==> config.mk <==
export PLATFORM = asap7
export DESIGN_NAME = rom_port_arb
export DESIGN_NICKNAME = d
export VERILOG_FILES = /design/src/rtl/rom_port_arb.sv
export SDC_FILE = /design/constraint.sdc
export NUM_CORES = 1
export LEC_CHECK = 0
export BUFFER_PORTS_ARGS = -buffer_cell BUFx3_ASAP7_75t_R
export CAP_MARGIN = 20
export CORE_MARGIN = 2
export CORE_UTILIZATION = 40
export CORNER = TC
export DETAILED_ROUTE_END_ITERATION = 16
export HOLD_SLACK_MARGIN = 3.0
export PLACE_DENSITY_LB_ADDON = 0.2
export SLEW_MARGIN = 20
export SYNTH_ARGS = -nofsm -noshare
export SYNTH_HDL_FRONTEND = slang
export SYNTH_SLANG_ARGS = --single-unit
==> constraint.sdc <==
# times in ps, capacitances in fF
create_clock -name clk -period 320 [get_ports clk]
set_clock_uncertainty 10 [all_clocks]
set_input_delay 32 -clock clk [delete_from_list [all_inputs] [get_ports clk]]
set_output_delay 32 -clock clk [all_outputs]
set_load 0.5 [all_outputs]
==> src/rtl/rom_port_arb.sv <==
// rom_port_arb
// Arbiter and sequencer for the shared instruction-ROM port. Master 0 is the
// IFU fetch path, master 1 is the LSU constant-read path. One master is
// granted at a time (round-robin on ties), its address is registered and
// presented to the ROM until accepted, and the single returned word is routed
// back to the owner. Exactly one transaction is outstanding at any time.
//
// Optional feature macro: ROM_ARB_TIMEOUT_EN
//   When defined, a response watchdog counts cycles spent waiting for the ROM
//   and, after TIMEOUT_CYC cycles, completes the transaction with data 0 and a
//   timeout_err_o pulse. When undefined, the wait is unbounded and
//   timeout_err_o is tied low.
//
// Ports
//   clk, rst_n                  clock, asynchronous active-low reset
//   m0_req_valid_i/addr_i       fetch request
//   m0_req_ready_o              fetch request accepted this cycle
//   m0_rsp_valid_o/data_o       fetch response (1-cycle pulse)
//   m1_*                        same set for the LSU
//   rom_req_valid_o/addr_o      request to the ROM
//   rom_req_ready_i             ROM accepted the request
//   rom_rsp_valid_i/data_i      ROM response
//   timeout_err_o               watchdog fired (1-cycle pulse)
module rom_port_arb #(
  parameter int AW          = 32,
  parameter int DW          = 32,
  parameter int TIMEOUT_CYC = 64
) (
  input  logic          clk,
  input  logic          rst_n,
  input  logic          m0_req_valid_i,
  input  logic [AW-1:0] m0_req_addr_i,
  output logic          m0_req_ready_o,
  output logic          m0_rsp_valid_o,
  output logic [DW-1:0] m0_rsp_data_o,
  input  logic          m1_req_valid_i,
  input  logic [AW-1:0] m1_req_addr_i,
  output logic          m1_req_ready_o,
  output logic          m1_rsp_valid_o,
  output logic [DW-1:0] m1_rsp_data_o,
  output logic          rom_req_valid_o,
  output logic [AW-1:0] rom_addr_o,
  input  logic          rom_req_ready_i,
  input  logic          rom_rsp_valid_i,
  input  logic [DW-1:0] rom_rsp_data_i,
  output logic          timeout_err_o
);

  typedef enum logic [1:0] {
    IDLE = 2'd0,
    REQ  = 2'd1,
    RSP  = 2'd2
  } state_e;

  state_e        state_q, state_d;
  logic          owner_q, owner_d;
  logic          rr_ptr_q, rr_ptr_d;
  logic [AW-1:0] addr_q, addr_d;

  logic grant_vld;
  logic grant_sel;
  logic rsp_done;
  logic timeout_fire;

  // Grant selection: a lone requester wins outright, a tie goes to rr_ptr.
  always_comb begin
    grant_vld = (state_q == IDLE) && (m0_req_valid_i || m1_req_valid_i);
    grant_sel = (m0_req_valid_i && m1_req_valid_i) ? rr_ptr_q : m1_req_valid_i;
    rsp_done  = (state_q == RSP) && rom_rsp_valid_i;
  end

`ifdef ROM_ARB_TIMEOUT_EN
  localparam int CW = $clog2(TIMEOUT_CYC + 1);

  logic [CW-1:0] cnt_q, cnt_d;

  // The counter is zero in the first RSP cycle because it is held clear in
  // every other state; a genuine response in the limit cycle takes priority.
  always_comb begin
    cnt_d        = (state_q == RSP) ? cnt_q + 1'b1 : '0;
    timeout_fire = (state_q == RSP) && !rom_rsp_valid_i &&
                   (cnt_q == CW'(TIMEOUT_CYC));
  end

  always_ff @(posedge clk or negedge rst_n) begin
    if (!rst_n) begin
      cnt_q <= '0;
    end else begin
      cnt_q <= cnt_d;
    end
  end
`else
  always_comb begin
    timeout_fire = 1'b0;
  end
`endif

  // State and transaction registers.
  always_ff @(posedge clk or negedge rst_n) begin
    if (!rst_n) begin
      state_q  <= IDLE;
      owner_q  <= 1'b0;
      rr_ptr_q <= 1'b0;
      addr_q   <= '0;
    end else begin
      state_q  <= state_d;
      owner_q  <= owner_d;
      rr_ptr_q <= rr_ptr_d;
      addr_q   <= addr_d;
    end
  end

  // Next-state logic. A grant flips the preference away from the winner.
  always_comb begin
    state_d  = state_q;
    owner_d  = owner_q;
    rr_ptr_d = rr_ptr_q;
    addr_d   = addr_q;
    unique case (state_q)
      IDLE: begin
        if (grant_vld) begin
          state_d  = REQ;
          owner_d  = grant_sel;
          rr_ptr_d = ~grant_sel;
          addr_d   = grant_sel ? m1_req_addr_i : m0_req_addr_i;
        end
      end
      REQ: begin
        if (rom_req_ready_i) begin
          state_d = RSP;
        end
      end
      RSP: begin
        if (rsp_done || timeout_fire) begin
          state_d = IDLE;
        end
      end
      default: state_d = IDLE;
    endcase
  end

  // Output logic. Response data is broadcast to both masters and qualified
  // only by the owner's valid; a watchdog completion returns zero.
  always_comb begin
    m0_req_ready_o  = grant_vld && !grant_sel;
    m1_req_ready_o  = grant_vld && grant_sel;
    rom_req_valid_o = (state_q == REQ);
    rom_addr_o      = addr_q;
    m0_rsp_valid_o  = (rsp_done || timeout_fire) && !owner_q;
    m1_rsp_valid_o  = (rsp_done || timeout_fire) && owner_q;
    m0_rsp_data_o   = timeout_fire ? '0 : rom_rsp_data_i;
    m1_rsp_data_o   = timeout_fire ? '0 : rom_rsp_data_i;
    timeout_err_o   = timeout_fire;
  end

endmodule

==> impl_metrics.yaml, run 1 <==
critical_path:
  critical-path-top-delay-family: "buffers and inverters"
  setup.reg_to_reg.worst_slack_ps: 17
  timing_worst_setup_path_type: "flip-flop to flip-flop"
  reg2reg_from: "state_q[0]$_DFFE_PN0P_"
  worst_reg2reg_endpoint: "rom_addr_o[8]$_DFFE_PN0P_"
  critical_path_buf_inv_count: 3
  worstPathCellList: "OA211x2 > BUFx3 > BUFx6f > AND4x1 > AO221x1 > BUFx2"
  crit_path_end_kind: "flip-flop"
  critical_path.max_fanout: 35
  cpMaxStageDelayCell: "DFFASRHQNx1"
  worst_path_largest_cell_delay_ps: 80
  worst_ep_arrival_time_ps: 341
  r2r.worst_path.cells: 6
  crit_path_start_kind: "flip-flop"
  required_worst_endpoint_ps: 359
timing:
  setup-tns-final_ps: 0
  worst_pin_slew_ps: 164
  relSlewSlack: 0.488
  finalCritPeriodShare: 0.945
  drv_slew: 0
  final_period_minus_worst_setup_slack_ps: 303
  worst_hold_slack_ps: 6.15
  finalWorstSetupSlack_ps: 17.5
  finalSetupViolCount: 0
  max_freq_mhz: 3310
  final_hold_violation_count: 0
  rsz0062_at_grt: "no"
final_layout:
  nFillCells: 477
  antenna_cells_inserted: 0
  post-route-util: 0.559
  area_of_combinational_cells_with_multiple_inputs_um2: 12.0
  layout-drive-gt1-share: 0.524
  layout_commonest_cell: "BUFx3"
  final_instance_area_um2: 45.4
  layout_common_cells: "111 x BUFx3, 60 x BUFx2, 37 x INVx1"
  final_cell_count_no_fill: 455
  area_taken_by_flip_flops_and_latches_um2: 13.6
  syn_to_final_growth_pct: 34.3
  final_net_count: 491
floorplanning:
  placeableCoreArea_um2: 81.3
  placementRows: 33
  die_height_um: 13.2
  chipWidth_um: 13.2
  io_pins: 204
  floorplan.initialDensity: 0.416
  design.die.area_um2: 174
placement:
  io_buffer_count: 106
  gp_routability_congestion: 0.540
  placement.setup.worst_slack_ps: 43.1
  placed_area_um2: 40.6
  number_of_placed_instances_taps_included: 392
  dp.final_hpwl_um: 684
grt:
  gr-total-overflow: 0
  gr-usage-m2: 0.110
  global_routing_usage_on_m3: 0.125
  maximum_number_of_pins_on_one_net_before_global_route_repair: 37
  track_usage: 0.0619
  use_m4: 0.0278
  most_used_routing_layer_in_global_routing: "M3"
  vias_in_the_first_global_route: 2812
  grt_pass1_wl_um: 1420
logic_synthesis:
  synth.lib_cells_used.distinct: 19
  post_synth_main_area_contributors: "DFFASRHQNx1 40%, BUFx2 17%, AO221x1 8.2%"
  post_synth_instance_area_um2: 33.8
  post_synth.cell_area_avg_um2: 0.128
  synth_area_leader_cell: "DFFASRHQNx1"
  yosys_top_cell_area_share: 0.403
  synth.yosys.warnings: 1
  synth_seq_cells: 36
  seq_area_frac_synth: 0.403
  synth_cells: 264
drt:
  avgRoutedWirePerCell_um: 2.01
  routed_via_density: 6.31
  drtIter0Drc: 106
  drtPass1Iterations: 4
  num_vias: 2869
  post-route-drc-count: 0
  drt_wl_total_um: 916
  final_antenna_net_count: 0
cts:
  cts-root-buf: "BUFx2"
  numCtsBuffers: 5
  cts_max_level: 2
  tritoncts: "done"
  clock_sink_count: 36
  clk_transition_reported_paths_ps: 30
  clk_path_buf_depth: 2
  clk-insertion-delay-late_ps: 50
pwr:
  sum_of_internal_switching_and_leakage_power_uw: 774
  p_leak_nw: 32.5
  worst_ir_drop_vdd_uv: 4030
  powerDensity_nw_per_um2: 17000
worst_hold_path:
  cell_depth_of_the_worst_hold_path: 4
  hold_path_startpoint: "rom_rsp_valid_i"
  hold_path_class: "primary input to flip-flop"
  hold-path-endpoint: "state_q[1]$_DFFE_PN0P_"
flow_run:
  drv_cap: 0
run_status:
  outcome: "complete, no violations"
==> per-layer routing <==
metal | up-vias | routed length (um) | part of all wire
M1 | 1041 | - | -
M2 | 1448 | 285 | 0.31
M3 | 210 | 428 | 0.47
M4 | 149 | 97 | 0.11
M5 | 21 | 101 | 0.11
M6 | 0 | 2 | 0.0022
M7 | - | 0 | 0
==> Yosys cell counts (all sizes together) <==
cell type and number:
AND3 2, OA21 14, NAND2 14, TIEHI 1
AND4 21, AOI21 1, OA22 13, OA211 1
AND2 2, TIELO 1, AO21 3, BUF 84
DFFASRHQN 36, AO221 19, OAI21 14, NOR2 1
INV 37
==> cell families (layout without fill, tap and decap cells) <==
logic type | after synthesis | after routing | share of synthesized area
compound gates | 65 | 65 | 0.243
buf+inv | 121 | 211 | 0.238
flops | 36 | 36 | 0.403
other cells | 2 | 37 | 0.00259
simple gates | 40 | 40 | 0.113
==> flip-flops by register name, indices dropped and copies added, names as in the netlist <==
| signal | flops |
|---|---|
| rr_ptr_q | 1 |
| rom_addr_o | 32 |
| state_q | 2 |
| owner_q | 1 |
==> worst max path at each step <==
stage                            from                    endpoint  slack (ps)  cells past startpoint
4_1_cts        state_q[0]$_DFFE_PN0P_              m0_req_ready_o          19                      3
5_1_grt        state_q[0]$_DFFE_PN0P_   rom_addr_o[5]$_DFFE_PN0P_           9                      6
6_report       state_q[0]$_DFFE_PN0P_   rom_addr_o[8]$_DFFE_PN0P_          17                      6
2_1_floorplan  state_q[0]$_DFFE_PN0P_  rom_addr_o[17]$_DFFE_PN0P_          77                      5
3_3_place_gp   state_q[0]$_DFFE_PN0P_              m0_req_ready_o          47                      3
3_5_place_dp   state_q[0]$_DFFE_PN0P_              m0_req_ready_o          43                      3
==> report_power, final <==
group | switching [mW] | internal, mW | total [mW]
Sequential | 0.0244 | 0.231 | 0.256
Clock | 0.0413 | 0.0368 | 0.0781
Combinational | 0.192 | 0.248 | 0.440
==> timing repair <==
action / CTS / global route
endpoints found under the setup margin: 1 / 0
hold endpoints to repair: 69 / 1
setup buffers: 1 / 0
gates resized for setup: 0 / 0
hold buffers: 54 / 1
==> layout make-up <==
cell class | instances | share of cell area
Sequential cell | 36 | 0.300
Timing Repair Buffer | 167 | 0.305
Multi-Input combinational cell | 105 | 0.265
Tie cell | 37 | 0.0356
Tap cell | 66 | 0.0424
Clock buffer | 7 | 0.0157
Inverter | 37 | 0.0356
==> worst min-delay path, stage by stage <==
cell	delay, ps
BUFx3	14
INVx1	7
AND3x1	15
AO21x1	17
(Power assumes the default switching activity.)
==> inputs of run 2 (changes only) <==
--- a/config.mk
+++ b/config.mk
@@ -7,6 +7,7 @@
 export LEC_CHECK = 0
 export BUFFER_PORTS_ARGS = -buffer_cell BUFx3_ASAP7_75t_R
 export CAP_MARGIN = 20
+export CORE_ASPECT_RATIO = 1.4
 export CORE_MARGIN = 2
 export CORE_UTILIZATION = 40
 export CORNER = TC
@@ -17,3 +18,4 @@
 export SYNTH_ARGS = -nofsm -noshare
 export SYNTH_HDL_FRONTEND = slang
 export SYNTH_SLANG_ARGS = --single-unit
+export TNS_END_PERCENT = 20
==> run 2 against run 1 <==
Effect of this change: critical path depth decreased by 3; register-to-register slack improved by 27 ps; fmax shrank 1.4%; flip-flop and latch count unchanged; highest routed layer unchanged.
==> impl_metrics.yaml, run 2 (same netlist as run 1, synthesis figures left out) <==
floorplanning:
  design.die.area_um2: 175
  floorplan.initialDensity: 0.419
  placeableCoreArea_um2: 80.7
  io_pins: 204
  chipWidth_um: 11.8
  die_height_um: 14.9
  placementRows: 39
critical_path:
  setup.reg_to_reg.worst_slack_ps: 44
  crit_path_end_kind: "output pin"
  worst_ep_arrival_time_ps: 265
  crit_path_start_kind: "flip-flop"
  critical_path.max_fanout: 20
  reg2reg_from: "state_q[0]$_DFFE_PN0P_"
  timing_worst_setup_path_type: "flip-flop to output pin"
  required_worst_endpoint_ps: 278
  critical_path.startpoint: "state_q[0]$_DFFE_PN0P_"
timing:
  finalCritPeriodShare: 0.959
  final_hold_violation_count: 0
  finalSetupViolCount: 0
  drv_slew: 0
  max_freq_mhz: 3260
  setup-tns-final_ps: 0
  rsz0062_at_grt: "no"
  final_period_minus_worst_setup_slack_ps: 307
  relSlewSlack: 0.498
  worst_hold_slack_ps: 6.98
  worst_pin_slew_ps: 161
cts:
  clk_transition_reported_paths_ps: 32
  cts.repair.resized: 0
  clk-insertion-delay-late_ps: 52
  clock_sink_count: 36
  tritoncts: "done"
  cts-root-buf: "BUFx2"
  numCtsBuffers: 5
  clk_path_buf_depth: 2
  post-cts-setup-buffer-count: 0
  cts_max_level: 2
drt:
  drt_wl_total_um: 912
  drtPass1Iterations: 4
  post-route-drc-count: 0
  drtIter0Drc: 95
  avgRoutedWirePerCell_um: 1.86
  routed_via_density: 5.96
  num_vias: 2924
  final_antenna_net_count: 0
flow_run:
  drv_cap: 0
final_layout:
  final_net_count: 515
  syn_to_final_growth_pct: 40.1
  antenna_cells_inserted: 0
  layout_commonest_cell: "BUFx3"
  nFillCells: 439
  layout_common_cells: "112 x BUFx3, 85 x BUFx2, 37 x INVx1"
  largest_reg_flops: 32
  layout-drive-gt1-share: 0.552
grt:
  maximum_number_of_pins_on_one_net_before_global_route_repair: 37
  grt_pass1_wl_um: 1400
  vias_in_the_first_global_route: 2778
  gr-total-overflow: 0
  track_usage: 0.0614
pwr:
  worst_ir_drop_vdd_uv: 3940
  powerDensity_nw_per_um2: 16300
  p_leak_nw: 33.9
  sum_of_internal_switching_and_leakage_power_uw: 773
placement:
  io_buffer_count: 106
  gp_routability_congestion: 0.550
  dp.final_hpwl_um: 663
worst_hold_path:
  hold_path_startpoint: "m1_req_addr_i[12]"
  hold_path_class: "primary input to flip-flop"
run_status:
  outcome: "complete, no violations"
==> run 2: cell type report <==
class | count | area (um2) | area share
inverter | 37 | 1.62 | 0.0342
tap | 78 | 2.27 | 0.0480
timing repair buffer | 191 | 15.6 | 0.328
clock buffer | 7 | 0.642 | 0.0135
sequential | 36 | 13.6 | 0.288
tie | 37 | 1.62 | 0.0342
multi-input combinational | 105 | 12.0 | 0.254
==> run 2: layer usage <==
metal | wire [um] | vias to the layer above | GRT usage
M1 | - | 1089 | -
M5 | 76 | 36 | 0.0309
M3 | 396 | 206 | 0.111
M6 | 3 | 0 | 0.00463
M7 | 0 | - | 0
M2 | 323 | 1477 | 0.127
M4 | 111 | 116 | 0.0329
==> run 2: metrics by stage <==
stage / area (um2) / utilization / cells / setup WS, ps
3_5_place_dp: 41.0 / 0.508 / 405 / 68.5
5_1_grt: 47.4 / 0.587 / 491 / 2.91
2_1_floorplan: 35.4 / - / 299 / 77.1
6_report: 47.4 / 0.587 / 491 / 13.1
3_3_place_gp: 41.0 / 0.508 / 405 / 71.4
4_1_cts: 46.9 / 0.581 / 485 / 13.2
==> run 2: repair_timing <==
item,CTS,global route
hold buffers,73,6
endpoints found under the setup margin,0,0
endpoints found under the hold margin,70,6
==> run 2: worst max-delay path, cell delays in order, from the launching register on <==
cell         delay, ps
DFFASRHQNx1         80
OA211x2             54
OA21x2              39
BUFx3               32
==> run 2: final timing paths <==
path / cells past startpoint / to
worst min register to register: 1 / rr_ptr_q$_DFFE_PN0P_
worst max register to register: 5 / rom_addr_o[8]$_DFFE_PN0P_
max in group asynchronous: 3 / rom_addr_o[20]$_DFFE_PN0P_
worst max-delay path: 3 / m0_req_ready_o
min in group asynchronous: 3 / rom_addr_o[4]$_DFFE_PN0P_
worst min-delay path: 4 / rom_addr_o[12]$_DFFE_PN0P_
==> run 2: power by group <==
| group | total [mW] | internal (mW) | switching (mW) |
|---|---|---|---|
| sequential | 0.256 | 0.231 | 0.0242 |
| combinational | 0.443 | 0.251 | 0.192 |
| clock | 0.0745 | 0.0320 | 0.0425 |
| total | 0.773 | 0.515 | 0.259 |
==> inputs of run 3 (changes only) <==
--- a/config.mk
+++ b/config.mk
@@ -13,7 +13,7 @@
 export CORNER = TC
 export DETAILED_ROUTE_END_ITERATION = 16
 export HOLD_SLACK_MARGIN = 3.0
-export PLACE_DENSITY_LB_ADDON = 0.2
+export PLACE_DENSITY_LB_ADDON = 0.15
 export SLEW_MARGIN = 20
 export SYNTH_ARGS = -nofsm -noshare
 export SYNTH_HDL_FRONTEND = slang
==> run 3 against run 2 <==
Effect of this change: wire length increased by 3.7%; clock power rose by 0.8%; register-to-register slack worse by 28 ps; largest power group unchanged; highest routed layer unchanged.
==> impl_metrics.yaml, run 3 (same netlist as run 1, synthesis figures left out) <==
timing:
  final_hold_violation_count: 0
  max_freq_mhz: 3300
  finalCritPeriodShare: 0.948
  drv_slew: 0
  worst_pin_slew_ps: 161
  worst_hold_slack_ps: 15.5
  relSlewSlack: 0.497
  rsz0062_at_grt: "no"
  finalSetupViolCount: 0
  final_period_minus_worst_setup_slack_ps: 303
  setup-tns-final_ps: 0
grt:
  vias_in_the_first_global_route: 2800
  track_usage: 0.0638
  maximum_number_of_pins_on_one_net_before_global_route_repair: 37
  grt_pass1_wl_um: 1440
  gr-total-overflow: 0
pwr:
  powerDensity_nw_per_um2: 16400
  p_leak_nw: 34.2
  worst_ir_drop_vdd_uv: 3630
  sum_of_internal_switching_and_leakage_power_uw: 780
critical_path:
  crit_path_start_kind: "flip-flop"
  critical_path.max_fanout: 34
  worstPathCellList: "OA211x2 > BUFx3 > BUFx6f > AND4x1 > AO221x1 > BUFx2"
  worst_path_largest_cell_delay_ps: 80
  critical-path-top-delay-family: "buffers and inverters"
  crit_path_end_kind: "flip-flop"
  critical_path_buf_inv_count: 3
  required_worst_endpoint_ps: 346
  worst_ep_arrival_time_ps: 330
  timing_worst_setup_path_type: "flip-flop to flip-flop"
  cpMaxStageDelayCell: "DFFASRHQNx1"
drt:
  final_antenna_net_count: 0
  route.m3.wl_um: 421
  drtPass1Iterations: 4
  post-route-drc-count: 0
  m2_routed_wirelength_after_detailed_routing_um: 317
  routed_via_density: 5.94
  drt_wl_total_um: 946
  drtIter0Drc: 94
  routed-wl-m4_um: 120
  avgRoutedWirePerCell_um: 1.91
  num_vias: 2935
final_layout:
  syn_to_final_growth_pct: 40.9
  antenna_cells_inserted: 0
  layout-drive-gt1-share: 0.555
  layout_commonest_cell: "BUFx3"
  layout_common_cells: "111 x BUFx3, 88 x BUFx2, 37 x INVx1"
  final_net_count: 518
  final_cell_count_no_fill: 494
  largest_reg_flops: 32
  final_instance_area_um2: 47.7
floorplanning:
  chipWidth_um: 11.8
  placementRows: 39
  placeableCoreArea_um2: 80.7
  die_height_um: 14.9
  floorplan.initialDensity: 0.419
  design.die.area_um2: 175
  io_pins: 204
cts:
  clock_sink_count: 36
  cts.repair.resized: 0
  tritoncts: "done"
  cts-root-buf: "BUFx2"
  clk_transition_reported_paths_ps: 33
  clk_path_buf_depth: 2
  cts_max_level: 2
  clk-insertion-delay-late_ps: 52
  numCtsBuffers: 5
run_status:
  outcome: "complete, no violations"
flow_run:
  drv_cap: 0
placement:
  io_buffer_count: 106
  number_of_placed_instances_taps_included: 404
  dp.final_hpwl_um: 679
  placed_area_um2: 41.0
  gp_routability_congestion: 0.545
worst_hold_path:
  hold_path_class: "primary input to flip-flop"
-- run 3: cell count changes in the layout (fill, tap and decap cells not counted) --
| cell | previous run | this run |
|---|---|---|
| BUFx2 | 85 | 88 |
| BUFx3 | 112 | 111 |
| BUFx6f | 0 | 1 |
-- run 3: through the flow --
stage	worst slack [ps]	util
after floorplan	77.1	-
after global placement	57.2	0.507
after detailed placement	53.2	0.507
after CTS	17.9	0.579
after global routing	6.59	0.590
final	16.7	0.590
-- run 3: worst reg2reg max path, stage delays in order, from the launching register on --
cell	delay, ps
DFFASRHQNx1	80
OA211x2	38
BUFx3	30
BUFx6f	39
AND4x1	51
AO221x1	21
BUFx2	19
-- run 3: report_power, final --
part	leakage [nW]	internal [mW]	switching, mW
clock network	0.716	0.0320	0.0431
registers	6.36	0.231	0.0237
logic	27.1	0.257	0.193
total	34.2	0.521	0.259
-- run 3: final timing paths --
path / startpoint / end / slack, ps / depth (start not counted)
setup / recovery: state_q[0]$_DFFE_PN0P_ / rom_addr_o[27]$_DFFE_PN0P_ / 17 / 6
hold / removal: m1_req_addr_i[25] / rom_addr_o[25]$_DFFE_PN0P_ / 16 / 4
setup reg to reg: state_q[0]$_DFFE_PN0P_ / rom_addr_o[27]$_DFFE_PN0P_ / 17 / 6
hold reg to reg: rr_ptr_q$_DFFE_PN0P_ / rr_ptr_q$_DFFE_PN0P_ / 52 / 1
max in group asynchronous: rst_n / rom_addr_o[28]$_DFFE_PN0P_ / 237 / 3
min in group asynchronous: rst_n / rom_addr_o[9]$_DFFE_PN0P_ / 24 / 3
-- run 3: layer usage --
layer,global-route usage,part of all wire,vias up
M7,0,0,-
M6,0.00676,0.0063,0
M5,0.0341,0.085,45
M4,0.0382,0.13,108
M3,0.117,0.45,194
M2,0.122,0.34,1493
M1,-,-,1095
-- run 3: final cells by class --
cell class,count,area (um2)
fill,470,33.1
tie,37,1.62
tap,78,2.27
inverter,37,1.62
clock buffer,7,0.642
multi-input combinational,105,12.0
sequential,36,13.6
timing repair buffer,194,15.8
-- run 3: repair_timing --
| item | in CTS | in global routing |
|---|---|---|
| setup buffers | 1 | 0 |
| hold buffers | 70 | 12 |
| hold endpoints to repair | 70 | 12 |
| endpoints found under the setup margin | 1 | 0 |
